==> src/rtl/key_pkg.sv <==
// key_pkg
//   Shared types for the pushbutton conditioning path.
//   debounce_state_t : per-channel debounce FSM state, also exported from
//                      each channel so the level can be decoded from it
//                      and so checkers can observe it.
//   is_level()       : debounced active-high level of a channel state.
package key_pkg;

    typedef enum logic [1:0] {
        RELEASED     = 2'd0,
        PRESS_WAIT   = 2'd1,
        HELD         = 2'd2,
        RELEASE_WAIT = 2'd3
    } debounce_state_t;

    // The key still counts as held while a release is being qualified.
    function automatic logic is_level(input debounce_state_t s);
        return (s == HELD) || (s == RELEASE_WAIT);
    endfunction

endpackage

==> src/rtl/key_debounce.sv <==
// key_debounce
//   One pushbutton channel: 2-flop synchronizer, debounce FSM with a
//   stability counter, and registered one-cycle press/release pulses.
//   Ports:
//     clock        : system clock
//     reset_L      : asynchronous active-low reset
//     key_raw_L    : raw pushbutton, active-low (0 = pressed)
//     state        : current FSM state (debounced level is decoded from it)
//     key_pressed  : one-cycle pulse after an accepted press
//     key_released : one-cycle pulse after an accepted release
module key_debounce
    import key_pkg::*;
#(
    parameter int DEBOUNCE_CYCLES = 500000
)
(
    input  logic            clock,
    input  logic            reset_L,
    input  logic            key_raw_L,
    output debounce_state_t state,
    output logic            key_pressed,
    output logic            key_released
);

    localparam int CNT_W = $clog2(DEBOUNCE_CYCLES + 1);
    localparam logic [CNT_W-1:0] CNT_LAST = CNT_W'(DEBOUNCE_CYCLES - 1);

    logic [1:0]      sync_q;
    logic            s;
    debounce_state_t state_q, state_d;
    logic [CNT_W-1:0] cnt_q, cnt_d;
    logic            press_evt, release_evt;

    // Sync flops reset to 1 so the channel starts out "released".
    always_ff @(posedge clock or negedge reset_L) begin
        if (!reset_L) begin
            sync_q <= 2'b11;
        end else begin
            sync_q <= {sync_q[0], key_raw_L};
        end
    end

    assign s = ~sync_q[1];

    always_ff @(posedge clock or negedge reset_L) begin
        if (!reset_L) begin
            state_q      <= RELEASED;
            cnt_q        <= '0;
            key_pressed  <= 1'b0;
            key_released <= 1'b0;
        end else begin
            state_q      <= state_d;
            cnt_q        <= cnt_d;
            key_pressed  <= press_evt;
            key_released <= release_evt;
        end
    end

    // The counter is cleared on every state change and stops advancing once
    // it reaches CNT_LAST, because that same sample moves the FSM on.
    always_comb begin
        state_d     = state_q;
        cnt_d       = cnt_q;
        press_evt   = 1'b0;
        release_evt = 1'b0;
        case (state_q)
            RELEASED: begin
                if (s) begin
                    state_d = PRESS_WAIT;
                    cnt_d   = '0;
                end
            end
            PRESS_WAIT: begin
                if (!s) begin
                    state_d = RELEASED;
                    cnt_d   = '0;
                end else if (cnt_q == CNT_LAST) begin
                    state_d   = HELD;
                    cnt_d     = '0;
                    press_evt = 1'b1;
                end else begin
                    cnt_d = cnt_q + CNT_W'(1);
                end
            end
            HELD: begin
                if (!s) begin
                    state_d = RELEASE_WAIT;
                    cnt_d   = '0;
                end
            end
            RELEASE_WAIT: begin
                if (s) begin
                    state_d = HELD;
                    cnt_d   = '0;
                end else if (cnt_q == CNT_LAST) begin
                    state_d     = RELEASED;
                    cnt_d       = '0;
                    release_evt = 1'b1;
                end else begin
                    cnt_d = cnt_q + CNT_W'(1);
                end
            end
            default: begin
                state_d = RELEASED;
                cnt_d   = '0;
            end
        endcase
    end

    assign state = state_q;

endmodule

==> src/rtl/key_conditioner.sv <==
// key_conditioner
//   Board-pin front end for the game core: debounces the active-low
//   pushbuttons and double-flop synchronizes the slide switches.
//   Ports:
//     clock        : system clock (CLOCK_50 domain)
//     reset_L      : asynchronous active-low reset
//     key_raw_L    : raw pushbuttons, active-low (0 = pressed)
//     sw_raw       : raw slide switches
//     key_level    : debounced key state, active-high (1 = held)
//     key_pressed  : one-cycle pulse per accepted press
//     key_released : one-cycle pulse per accepted release
//     sw_sync      : 2-flop synchronized switches (no debounce)
module key_conditioner
    import key_pkg::*;
#(
    parameter int N_KEYS          = 4,
    parameter int SW_WIDTH        = 18,
    parameter int DEBOUNCE_CYCLES = 500000
)
(
    input  logic                clock,
    input  logic                reset_L,
    input  logic [N_KEYS-1:0]   key_raw_L,
    input  logic [SW_WIDTH-1:0] sw_raw,
    output logic [N_KEYS-1:0]   key_level,
    output logic [N_KEYS-1:0]   key_pressed,
    output logic [N_KEYS-1:0]   key_released,
    output logic [SW_WIDTH-1:0] sw_sync
);

    logic [SW_WIDTH-1:0] sw_meta_q;

    always_ff @(posedge clock or negedge reset_L) begin
        if (!reset_L) begin
            sw_meta_q <= '0;
            sw_sync   <= '0;
        end else begin
            sw_meta_q <= sw_raw;
            sw_sync   <= sw_meta_q;
        end
    end

    for (genvar i = 0; i < N_KEYS; i++) begin : g_key
        debounce_state_t key_state;

        key_debounce #(
            .DEBOUNCE_CYCLES(DEBOUNCE_CYCLES)
        ) u_debounce (
            .clock        (clock),
            .reset_L      (reset_L),
            .key_raw_L    (key_raw_L[i]),
            .state        (key_state),
            .key_pressed  (key_pressed[i]),
            .key_released (key_released[i])
        );

        assign key_level[i] = is_level(key_state);
    end

endmodule

==> config.mk <==
export PLATFORM = asap7
export DESIGN_NAME = key_conditioner
export DESIGN_NICKNAME = d
export VERILOG_FILES = /design/src/rtl/key_pkg.sv /design/src/rtl/key_debounce.sv /design/src/rtl/key_conditioner.sv
export SDC_FILE = /design/constraint.sdc
export NUM_CORES = 1
export LEC_CHECK = 0
export ABC_CLOCK_PERIOD_IN_PS = 220
export CAP_MARGIN = 20
export CORE_MARGIN = 1
export CORE_UTILIZATION = 52
export CORNER = BC
export DETAILED_ROUTE_END_ITERATION = 8
export DONT_BUFFER_PORTS = 1
export PLACE_DENSITY = 0.72
export SKIP_LAST_GASP = 1
export SYNTH_ARGS = -nofsm -noshare
export SYNTH_HDL_FRONTEND = slang
export SYNTH_HIERARCHICAL = 1
export SYNTH_MINIMUM_KEEP_SIZE = 0
export SYNTH_SLANG_ARGS = --single-unit
==> constraint.sdc <==
# times in ps, capacitances in fF
create_clock -name clock -period 220 [get_ports clock]
set_input_delay 33 -clock clock [delete_from_list [all_inputs] [get_ports clock]]
set_output_delay 33 -clock clock [all_outputs]
set_load 1 [all_outputs]
==> results of run 1 <==
[worst min-delay path, delay by kind of cell]
kind / cells / cell delay (ps)
buffers and inverters: 3 / 48
[worst paths after layout]
path,slack (ps),end
worst max-delay path,12,g_key[3].u_debounce/cnt_q[10]
worst min-delay path,-3,sw_sync[6]
worst max register to register,12,g_key[3].u_debounce/cnt_q[10]
worst min register to register,28,g_key[0].u_debounce/sync_q[1]
max in group asynchronous,74,g_key[3].u_debounce/sync_q[1]
min in group clock,6,sw_meta_q[11]
[repair_timing]
item,4_1_cts,5_1_grt
setup buffers,0,0
endpoints found under the hold margin,158,1
setup endpoints to repair,0,0
hold buffers,90,1
[final cells by class]
class	count	area, um2
clock buffer	29	5.395
clock inverter	3	0.2624
fill	904	69.65
inverter	96	5.249
multi-input combinational	364	40.71
sequential	136	51.55
tap	102	2.974
tie	136	5.949
timing repair buffer	121	9.360
[metal layers]
metal / global-route usage [%] / up-vias / wire [um]
M1: - / 2467 / -
M2: 19.73 / 3755 / 636
M3: 18.65 / 340 / 930
M4: 2.804 / 35 / 161
M5: 2.073 / 0 / 32
M6: 0 / 0 / 0
M7: 0 / - / 0
[stage by stage]
| stage | cells | worst slack, ps |
|---|---|---|
| after floorplan | 764 | 33.34 |
| after detailed placement | 864 | 17.74 |
| final | 987 | 12.29 |
| after global routing | 987 | 7.776 |
| after CTS | 986 | 13.11 |
| after global placement | 864 | 21.78 |
[registers in the layout (all words and copies together), names as in the netlist]
name	count
sw_meta_q	18
g_key.u_debounce/sync_q	8
g_key.u_debounce/state	8
g_key.u_debounce/key_pressed	4
g_key.u_debounce/key_released	4
g_key.u_debounce/cnt_q	76
sw_sync	18
[report_power, final]
group | switching [uW] | internal, uW
combinational | 100 | 87.4
sequential | 27.8 | 634
clock | 369 | 676
==> results.txt, run 1 <==
Status - finished, violations left
Failing checks - negative hold slack
Max VDD drop - 6719 uV
Htree depth - 4
Final hold vios - 1
CP Class - flip-flop to flip-flop
Placed Area - 109.1 um2
DPL Wire Length - 1179 um
Clock Skew - 3.795 ps
Fraction of layout cells with a size suffix above 1 - 34.46%
First-pass GRT wire length - 2919 um
CTS Buf Count - 17
WP buf/inv - 0
Via density - 6.684
Root Buffer - BUFx4
Initial core utilization - 52.61%
ANT cells - 0
Final Setup Violations - 0
Commonest non-fill, non-tap cells in the layout - 136 x DFFASRHQNx1, 136 x TIEHIx1, 93 x BUFx2, 60 x INVx1, 44 x AND3x1
Slowest library cell on the worst path - DFFASRHQNx1
Worst Setup SP - g_key[3].u_debounce/cnt_q[2]
Area grow syn2layout - 20.81%
Crit path cell chain - OR4x2, OR4x1, OA31x2, OA211x2
Synth warn - 36
Die Y-Extent - 15.90 um
Overflow after GRT - 0
CTS Buffer Depth - 2
Total power - 1894 uW
Critical path's largest stage delay - 49 ps
DRT Pass-1 Iters - 5
Post-route ant nets - 0
Die width - 15.90 um
Vias - 6,597
Type of the tightest min-delay check - input port to asynchronous set/reset pin
Fin area - 121.5 um2
Final setup TNS - 0 ps
CTS tree - done
Routability-driven placement congestion ratio - 0.5355
Hold slack - -2.578 ps
Peak Freq - 4814 MHz
Wirelength, routed - 1760 um
Average cell area after synthesis - 0.1588 um2
RSZ-0062 raised after global routing - no
CP delay by family, top - simple AND/OR/NAND/NOR gates
Syn Inst Count - 633
Pleak - 0.05671 uW
Post-route clock period utilization - 94.41%
Worst-Skew Late Latency - 61 ps
Number of port buffers - 0
Final Core Density - 63.55%
Startpoint Class - flip-flop
Relative slew slack - 8.215%
Worst setup EP type - flip-flop
Largest net degree at the start of global routing - 137
DRC Markers - 0
Core area - 191.1 um2
PD cells - 15,590 nW/um2
GR Util All Layers - 8.848%
Row count - 51
CP max FO - 19
Cell area after synthesis - 100.5 um2
Reg clk slew, reported paths - 12 ps
Die area - 252.9 um2
WL per Instance - 1.783 um
Clk sinks - 136
IO Pins - 54
Max Cap Violations - 0
Initial drt markers - 117
Slew Viols, Final - 0
Worst EP arrival - 262 ps
WP data required - 274 ps
Cell count along the critical path - 4
R2R depth - 4
Final Critical Period - 207.7 ps
Worst Tran Pin Value - 293.7 ps
Number of global-route vias before repair - 6,223
Nets - 896
RR Startpoint - g_key[3].u_debounce/cnt_q[2]
No activity file was read; power rests on OpenSTA's default activity.
==> run 2: changes to the inputs <==
--- a/config.mk
+++ b/config.mk
@@ -5,14 +5,13 @@
 export SDC_FILE = /design/constraint.sdc
 export NUM_CORES = 1
 export LEC_CHECK = 0
-export ABC_CLOCK_PERIOD_IN_PS = 220
 export CAP_MARGIN = 20
 export CORE_MARGIN = 1
-export CORE_UTILIZATION = 52
+export CORE_UTILIZATION = 35
 export CORNER = BC
 export DETAILED_ROUTE_END_ITERATION = 8
 export DONT_BUFFER_PORTS = 1
-export PLACE_DENSITY = 0.72
+export PLACE_DENSITY = 0.53
 export SKIP_LAST_GASP = 1
 export SYNTH_ARGS = -nofsm -noshare
 export SYNTH_HDL_FRONTEND = slang
==> run 2 against run 1 <==
  * The run now ends clean
  * First-iteration DRC count grew 15%
  * Sequential power is essentially flat
  * Wire length grew 1.5%
  * Die area grew 42%
  * Via count shrank 1.3%
  * Critical path type unchanged
  * Critical endpoint is now g_key[0].u_debounce/cnt_q[15]
==> results.txt, run 2 (same netlist as run 1, synthesis figures left out) <==
Status - complete, no violations (was finished, violations left)
Max reg flops - 76 (unchanged)
RR Startpoint - g_key[0].u_debounce/cnt_q[2] (was g_key[3].u_debounce/cnt_q[2])
Placed Area - 110.0 um2 (was 109.1 um2)
Fraction of layout cells with a size suffix above 1 - 35.27% (was 34.46%)
Net Sw Power - 569.5 uW (was 496.8 uW)
Slew Viols, Final - 0 (unchanged)
WP data required - 276 ps (was 274 ps)
DRC Markers - 0 (unchanged)
Worst-Skew Late Latency - 63 ps (was 61 ps)
Fin area - 123.1 um2 (was 121.5 um2)
Hold slack - 1.492 ps (was -2.578 ps)
Initial drt markers - 134 (was 117)
CTS Buf Count - 17 (unchanged)
Max VDD drop - 4662 uV (was 6719 uV)
Type of the tightest min-delay check - input port to asynchronous set/reset pin (unchanged)
Die area - 359.0 um2 (was 252.9 um2)
Post-route ant nets - 0 (unchanged)
Reg clk slew, reported paths - 13 ps (was 12 ps)
Startpoint Class - flip-flop (unchanged)
Routability-driven placement congestion ratio - 0.5503 (was 0.5355)
Critical path's largest stage delay - 49 ps (about the same)
Initial core utilization - 35.53% (was 52.61%)
Core area - 282.9 um2 (was 191.1 um2)
Largest reg by FF count - g_key.u_debounce/cnt_q (unchanged)
Number of port buffers - 0 (unchanged)
WL per Instance - 1.751 um (was 1.783 um)
Die Y-Extent - 18.95 um (was 15.90 um)
Area grow syn2layout - 22.47% (was 20.81%)
Relative slew slack - 23.76% (was 8.215%)
Post-CTS Setup Bufs - 0 (unchanged)
Setup ws final - 11.73 ps (was 12.29 ps)
Final hold vios - 0 (was 1)
IO Pins - 54 (unchanged)
Comb pwr share - 10.2% (was 9.9%)
Worst Setup SP - g_key[0].u_debounce/cnt_q[2] (was g_key[3].u_debounce/cnt_q[2])
Final Setup Violations - 0 (unchanged)
Max Cap Violations - 0 (unchanged)
CP max FO - 19 (unchanged)
Number of global-route vias before repair - 6,079 (was 6,223)
Largest regs - g_key.u_debounce/cnt_q: 76 flops, sw_meta_q: 18 flops, sw_sync: 18 flops (unchanged)
Root Buffer - BUFx4 (unchanged)
Final setup TNS - 0 ps (unchanged)
DPL Wire Length - 1207 um (was 1179 um)
Pleak - 0.05694 uW (was 0.05671 uW)
PD cells - 14,610 nW/um2 (was 15,590 nW/um2)
Switching portion of total power - 31.65% (was 26.23%)
Internal cell power - 1230 uW (was 1397 uW)
Clk sinks - 136 (unchanged)
Slowest library cell on the worst path - DFFASRHQNx1 (unchanged)
Post-route clock period utilization - 94.67% (was 94.41%)
Hold buffer count at cts - 95 (was 90)
ANT cells - 0 (unchanged)
Overflow after GRT - 0 (unchanged)
Final Critical Period - 208.3 ps (was 207.7 ps)
Clock share of power - 53.0% (was 55.1%)
Htree depth - 4 (unchanged)
Commonest non-fill, non-tap cells in the layout - 136 x DFFASRHQNx1, 136 x TIEHIx1, 99 x BUFx2, 60 x INVx1, 44 x AND3x1 (was 136 x DFFASRHQNx1, 136 x TIEHIx1, 93 x BUFx2, 60 x INVx1, 44 x AND3x1)
GR Util All Layers - 6.217% (was 8.848%)
Vias - 6,508 (was 6,597)
First-pass GRT wire length - 2935 um (was 2919 um)
Clock Skew - 4.559 ps (was 3.795 ps)
Crit path cell chain - OR4x2, OR4x1, OA31x2, OA211x2 (unchanged)
CP Class - flip-flop to flip-flop (unchanged)
Seq pwr share - 36.8% (was 34.9%)
DRT Pass-1 Iters - 4 (was 5)
Largest net degree at the start of global routing - 137 (unchanged)
Row count - 62 (was 51)
Die width - 18.95 um (was 15.90 um)
Worst EP arrival - 264 ps (was 262 ps)
CTS Buffer Depth - 2 (unchanged)
FILL cells - 1,334 (was 904)
Nets - 907 (was 896)
Wirelength, routed - 1786 um (was 1760 um)
Worst Tran Pin Value - 244.0 ps (was 293.7 ps)
RSZ-0062 raised after global routing - no (unchanged)
CTS tree - done (unchanged)
Peak Freq - 4801 MHz (was 4814 MHz)
Pre-CTS WS - 15.74 ps (was 17.74 ps)
Via density - 6.380 (was 6.684)
Worst setup EP type - flip-flop (unchanged)
## run 2: cell types whose count changed in the layout (fill, tap and decap cells not counted)
cell,delta
BUFx3,+3
BUFx12,-3
INVx4,+2
BUFx2,+6
CKINVDCx6p67,+1
INVx5,+4
BUFx8,-5
CKINVDCx5p33,+3
## run 2: critical path, delay by kind of cell (launching register included)
family	cells	cell delay, ps
AOI/OAI and AO/OA	2	73
DFF	1	49
and+or+nand+nor	2	75
## run 2: power by group through the flow
stage / Sequential (uW) / Combinational, uW / Clock, uW
6_report: 662 / 183 / 954
4_1_cts: 663 / 181 / 972
5_1_grt: 664 / 194 / 1000
2_1_floorplan: 672 / 122 / 0
3_5_place_dp: 676 / 124 / 0
3_3_place_gp: 676 / 123 / 0
## run 2: final cells by class
cell class,count,area (um2),share of cell area (%)
clock inverters,13,2.158,1.753
inverters,96,5.249,4.263
multi-input cells,364,40.71,33.06
tie cells,136,5.949,4.832
repair buffers,132,10.21,8.290
well taps,124,3.616,2.937
clock buffers,19,3.674,2.984
flip-flops and latches,136,51.55,41.88
## run 2: per-stage QoR
stage,utilization (%),power (uW),std cells
finish,43.51,1799,1020
global route,43.51,1860,1020
CTS,43.41,1815,1016
detailed placement,38.86,800.6,889
global placement,38.86,799.1,889
floorplan,-,793.3,764
## run 2: metal layers
metal,share of wire (%),routed length (um),vias to the layer above,track usage (%)
M1,-,-,2489,-
M2,42,752,3739,14.54
M3,50,894,239,12.41
M4,5.7,102,41,1.883
M5,2.1,37,0,1.641
M6,0,0,0,0
M7,0,0,-,0
## run 2: path summary, 6_finish.rpt
kind                            cells past startpoint  slack (ps)                            end
worst max register to register                      4          12  g_key[0].u_debounce/cnt_q[15]
worst min-delay path                                3           1   g_key[3].u_debounce/cnt_q[1]
min in group clock                                  4           4  g_key[2].u_debounce/sync_q[0]
worst min register to register                      1          32                    sw_sync[14]
max in group asynchronous                           3          93  g_key[2].u_debounce/sync_q[1]
worst max-delay path                                4          12  g_key[0].u_debounce/cnt_q[15]
==> run 3: changes to the inputs <==
--- a/config.mk
+++ b/config.mk
@@ -5,6 +5,7 @@
 export SDC_FILE = /design/constraint.sdc
 export NUM_CORES = 1
 export LEC_CHECK = 0
+export ABC_AREA = 1
 export CAP_MARGIN = 20
 export CORE_MARGIN = 1
 export CORE_UTILIZATION = 35
==> run 3 against run 2 <==
  * Count of clock-buffer cells in the layout increased by 2
  * Flip-flop and latch count unchanged
  * Critical path depth increased by 2
  * Clock skew increased by 0.26 ps
  * Setup slack improved by 3.4 ps
  * Wire length increased by 13%
  * Synthesized area increased by 21%
  * Clock power increased by 3.9%
  * Total power increased by 54%
  * Sequential power increased by 25%
  * First-iteration DRC count increased by 15%
  * Largest cell class is now multi-input combinational cells
==> results.txt, run 3 <==
CP max FO - 6 (was 19)
Row count - 68 (was 62)
Slew Viols, Final - 0 (unchanged)
Syn Inst Count - 829 (was 633)
Routability-driven placement congestion ratio - 0.5354 (was 0.5503)
Largest regs - g_key.u_debounce/cnt_q: 76 flops, sw_meta_q: 18 flops, sw_sync: 18 flops (unchanged)
Worst Tran Pin Value - 226.4 ps (was 244.0 ps)
Final Critical Period - 204.8 ps (was 208.3 ps)
R2R depth - 6 (was 4)
Area grow syn2layout - 17.40% (was 22.47%)
Post-synth top cells - 136 x DFFASRHQNx1, 129 x NAND2x1, 122 x NOR2x1
Status - complete, no violations (unchanged)
DPL Wire Length - 1453 um (was 1207 um)
Vias - 7,019 (was 6,508)
Overflow after GRT - 0 (unchanged)
Hold Path Depth - 4
Top-count cell post-synth - DFFASRHQNx1
CTS Buffer Depth - 2 (unchanged)
Clk sinks - 136 (unchanged)
Die area - 427.5 um2 (was 359.0 um2)
Commonest non-fill, non-tap cells in the layout - 136 x DFFASRHQNx1, 136 x TIEHIx1, 129 x NAND2x1, 122 x NOR2x1, 106 x BUFx2 (was 136 x DFFASRHQNx1, 136 x TIEHIx1, 99 x BUFx2, 60 x INVx1, 44 x AND3x1)
Die width - 20.68 um (was 18.95 um)
Cell area after synthesis - 122.1 um2 (was 100.5 um2)
#FFs+latches synth - 136
Htree depth - 4 (unchanged)
CTS Buf Count - 17 (unchanged)
IO Pins - 54 (unchanged)
Worst-Skew Late Latency - 65 ps (was 63 ps)
Final Core Density - 41.91% (was 43.51%)
Largest cells by area after synthesis - DFFASRHQNx1 42%, NAND2x1 9.2%, NOR2x1 8.7%
Hold slack - 2.684 ps (was 1.492 ps)
Post-route clock period utilization - 93.11% (was 94.67%)
Initial drt markers - 154 (was 134)
Final setup TNS - 0 ps (unchanged)
Comb pwr share - 34.4% (was 10.2%)
WP data required - 270 ps (was 276 ps)
Sequential share of the synthesized area - 42.23%
Number of port buffers - 0 (unchanged)
CTS tree - done (unchanged)
Number of global-route vias before repair - 6,894 (was 6,079)
Via density - 5.711 (was 6.380)
Nets - 1,104 (was 907)
Yosys cell types - 28
Clock share of power - 35.7% (was 53.0%)
Type of the tightest min-delay check - input port to flip-flop (was input port to asynchronous set/reset pin)
Average cell area after synthesis - 0.1473 um2 (was 0.1588 um2)
Fraction of layout cells with a size suffix above 1 - 32.39% (was 35.27%)
Placed Area - 130.2 um2 (was 110.0 um2)
Seq pwr share - 29.9% (was 36.8%)
Max VDD drop - 5384 uV (was 4662 uV)
Final hold vios - 0 (unchanged)
Core area - 342.0 um2 (was 282.9 um2)
Synth area leader - DFFASRHQNx1
ANT cells - 0 (unchanged)
Root Buffer - BUFx4 (unchanged)
Clock Skew - 4.823 ps (was 4.559 ps)
Reg clk slew, reported paths - 14 ps (was 13 ps)
Ys async rst share - 100.0%
Max reg flops - 76 (unchanged)
Wirelength, routed - 2017 um (was 1786 um)
Post-CTS Setup Bufs - 0 (unchanged)
Final Setup Violations - 0 (unchanged)
Worst setup EP type - flip-flop (unchanged)
M3 wire length - 1004 um (was 894 um)
Synth warn - 36 (unchanged)
WL per Instance - 1.641 um (was 1.751 um)
M2 Routed Length - 870 um (was 752 um)
RSZ-0062 raised after global routing - no (unchanged)
Primary FF master, synth - DFFASRHQNx1
Initial core utilization - 35.69% (was 35.53%)
Pleak - 0.06826 uW (was 0.05694 uW)
PD cells - 19,360 nW/um2 (was 14,610 nW/um2)
DRC Markers - 0 (unchanged)
First-pass GRT wire length - 3339 um (was 2935 um)
Startpoint Class - flip-flop (unchanged)
Top-area cell type share of the netlist area - 42.23%
Relative slew slack - 29.25% (was 23.76%)
CP Class - flip-flop to flip-flop (unchanged)
DR WL M4 - 98 um (was 102 um)
Fin area - 143.3 um2 (was 123.1 um2)
Switching portion of total power - 42.39% (was 31.65%)
Die Y-Extent - 20.68 um (was 18.95 um)
Largest reg by FF count - g_key.u_debounce/cnt_q (unchanged)
Post-route ant nets - 0 (unchanged)
FILL cells - 1,799 (was 1,334)
Peak Freq - 4882 MHz (was 4801 MHz)
GR Util All Layers - 6.068% (was 6.217%)
Largest net degree at the start of global routing - 133 (was 137)
Max Cap Violations - 0 (unchanged)
DRT Pass-1 Iters - 3 (was 4)
Worst EP arrival - 255 ps (was 264 ps)
Internal cell power - 1598 uW (was 1230 uW)
Net Sw Power - 1176 uW (was 569.5 uW)
run 3: final cells by class:
class | instances | area (um2) | area share, %
Clock inverter | 11 | 1.021 | 0.7120
Tie cell | 136 | 5.949 | 4.150
Timing Repair Buffer | 138 | 10.61 | 7.405
Clock buffer | 21 | 4.184 | 2.919
Tap cell | 136 | 3.966 | 2.767
Inverter | 126 | 7.130 | 4.974
Sequential cell | 136 | 51.55 | 35.97
Multi-Input combinational cell | 525 | 58.92 | 41.10
run 3: timing repair:
| action | in CTS | in global routing |
|---|---|---|
| setup endpoints to repair | 0 | 0 |
| hold endpoints to repair | 158 | 12 |
| hold buffers | 98 | 9 |
run 3: cells by family after synthesis:
group                  synth area share, %
AND/OR/NAND/NOR                      31.31
buffers and inverters                9.338
flip-flops                           42.23
AO/OA/AOI/OAI                        9.386
XOR/XNOR                             7.559
other                               0.1791
run 3: metal layers:
layer,global-route usage [%],vias up,part of all wire [%]
M7,0,-,0
M6,0,0,0
M5,1.565,0,2.2
M4,2.172,45,4.9
M3,12.03,170,50
M2,13.93,3954,43
M1,-,2850,-
run 3: through the flow:
| stage | worst slack (ps) | cells | power, uW |
|---|---|---|---|
| global route | 8.284 | 1229 | 2876 |
| finish | 15.15 | 1229 | 2774 |
| detailed placement | 18.97 | 1090 | 1747 |
| global placement | 19.82 | 1090 | 1745 |
| floorplan | 35.22 | 960 | 1661 |
| CTS | 14.20 | 1220 | 2802 |
run 3: power by group through the flow:
stage	Clock, uW	Combinational, uW	Sequential, uW
2_1_floorplan	0	837	824
3_3_place_gp	0	900	845
3_5_place_dp	0	902	845
4_1_cts	1010	961	832
5_1_grt	1040	1000	837
6_report	991	953	830
run 3: critical path, stage by stage (launching register included):
cell and delay (ps):
DFFASRHQNx1 59, NOR2x2 19, NAND2x2 21, NOR3x1 17, AOI21x1 25, NOR2x2 31, NOR2x2 11
run 3: path summary, 6_finish.rpt:
kind	startpoint	slack [ps]	to
min in group asynchronous	reset_L	8	g_key[2].u_debounce/cnt_q[2]
min	sw_raw[15]	3	sw_meta_q[15]
min reg2reg	g_key[3].u_debounce/sync_q[0]	28	g_key[3].u_debounce/sync_q[1]
max	g_key[1].u_debounce/cnt_q[1]	15	g_key[1].u_debounce/cnt_q[5]
max reg2reg	g_key[1].u_debounce/cnt_q[1]	15	g_key[1].u_debounce/cnt_q[5]
max in group asynchronous	reset_L	105	g_key[1].u_debounce/sync_q[1]
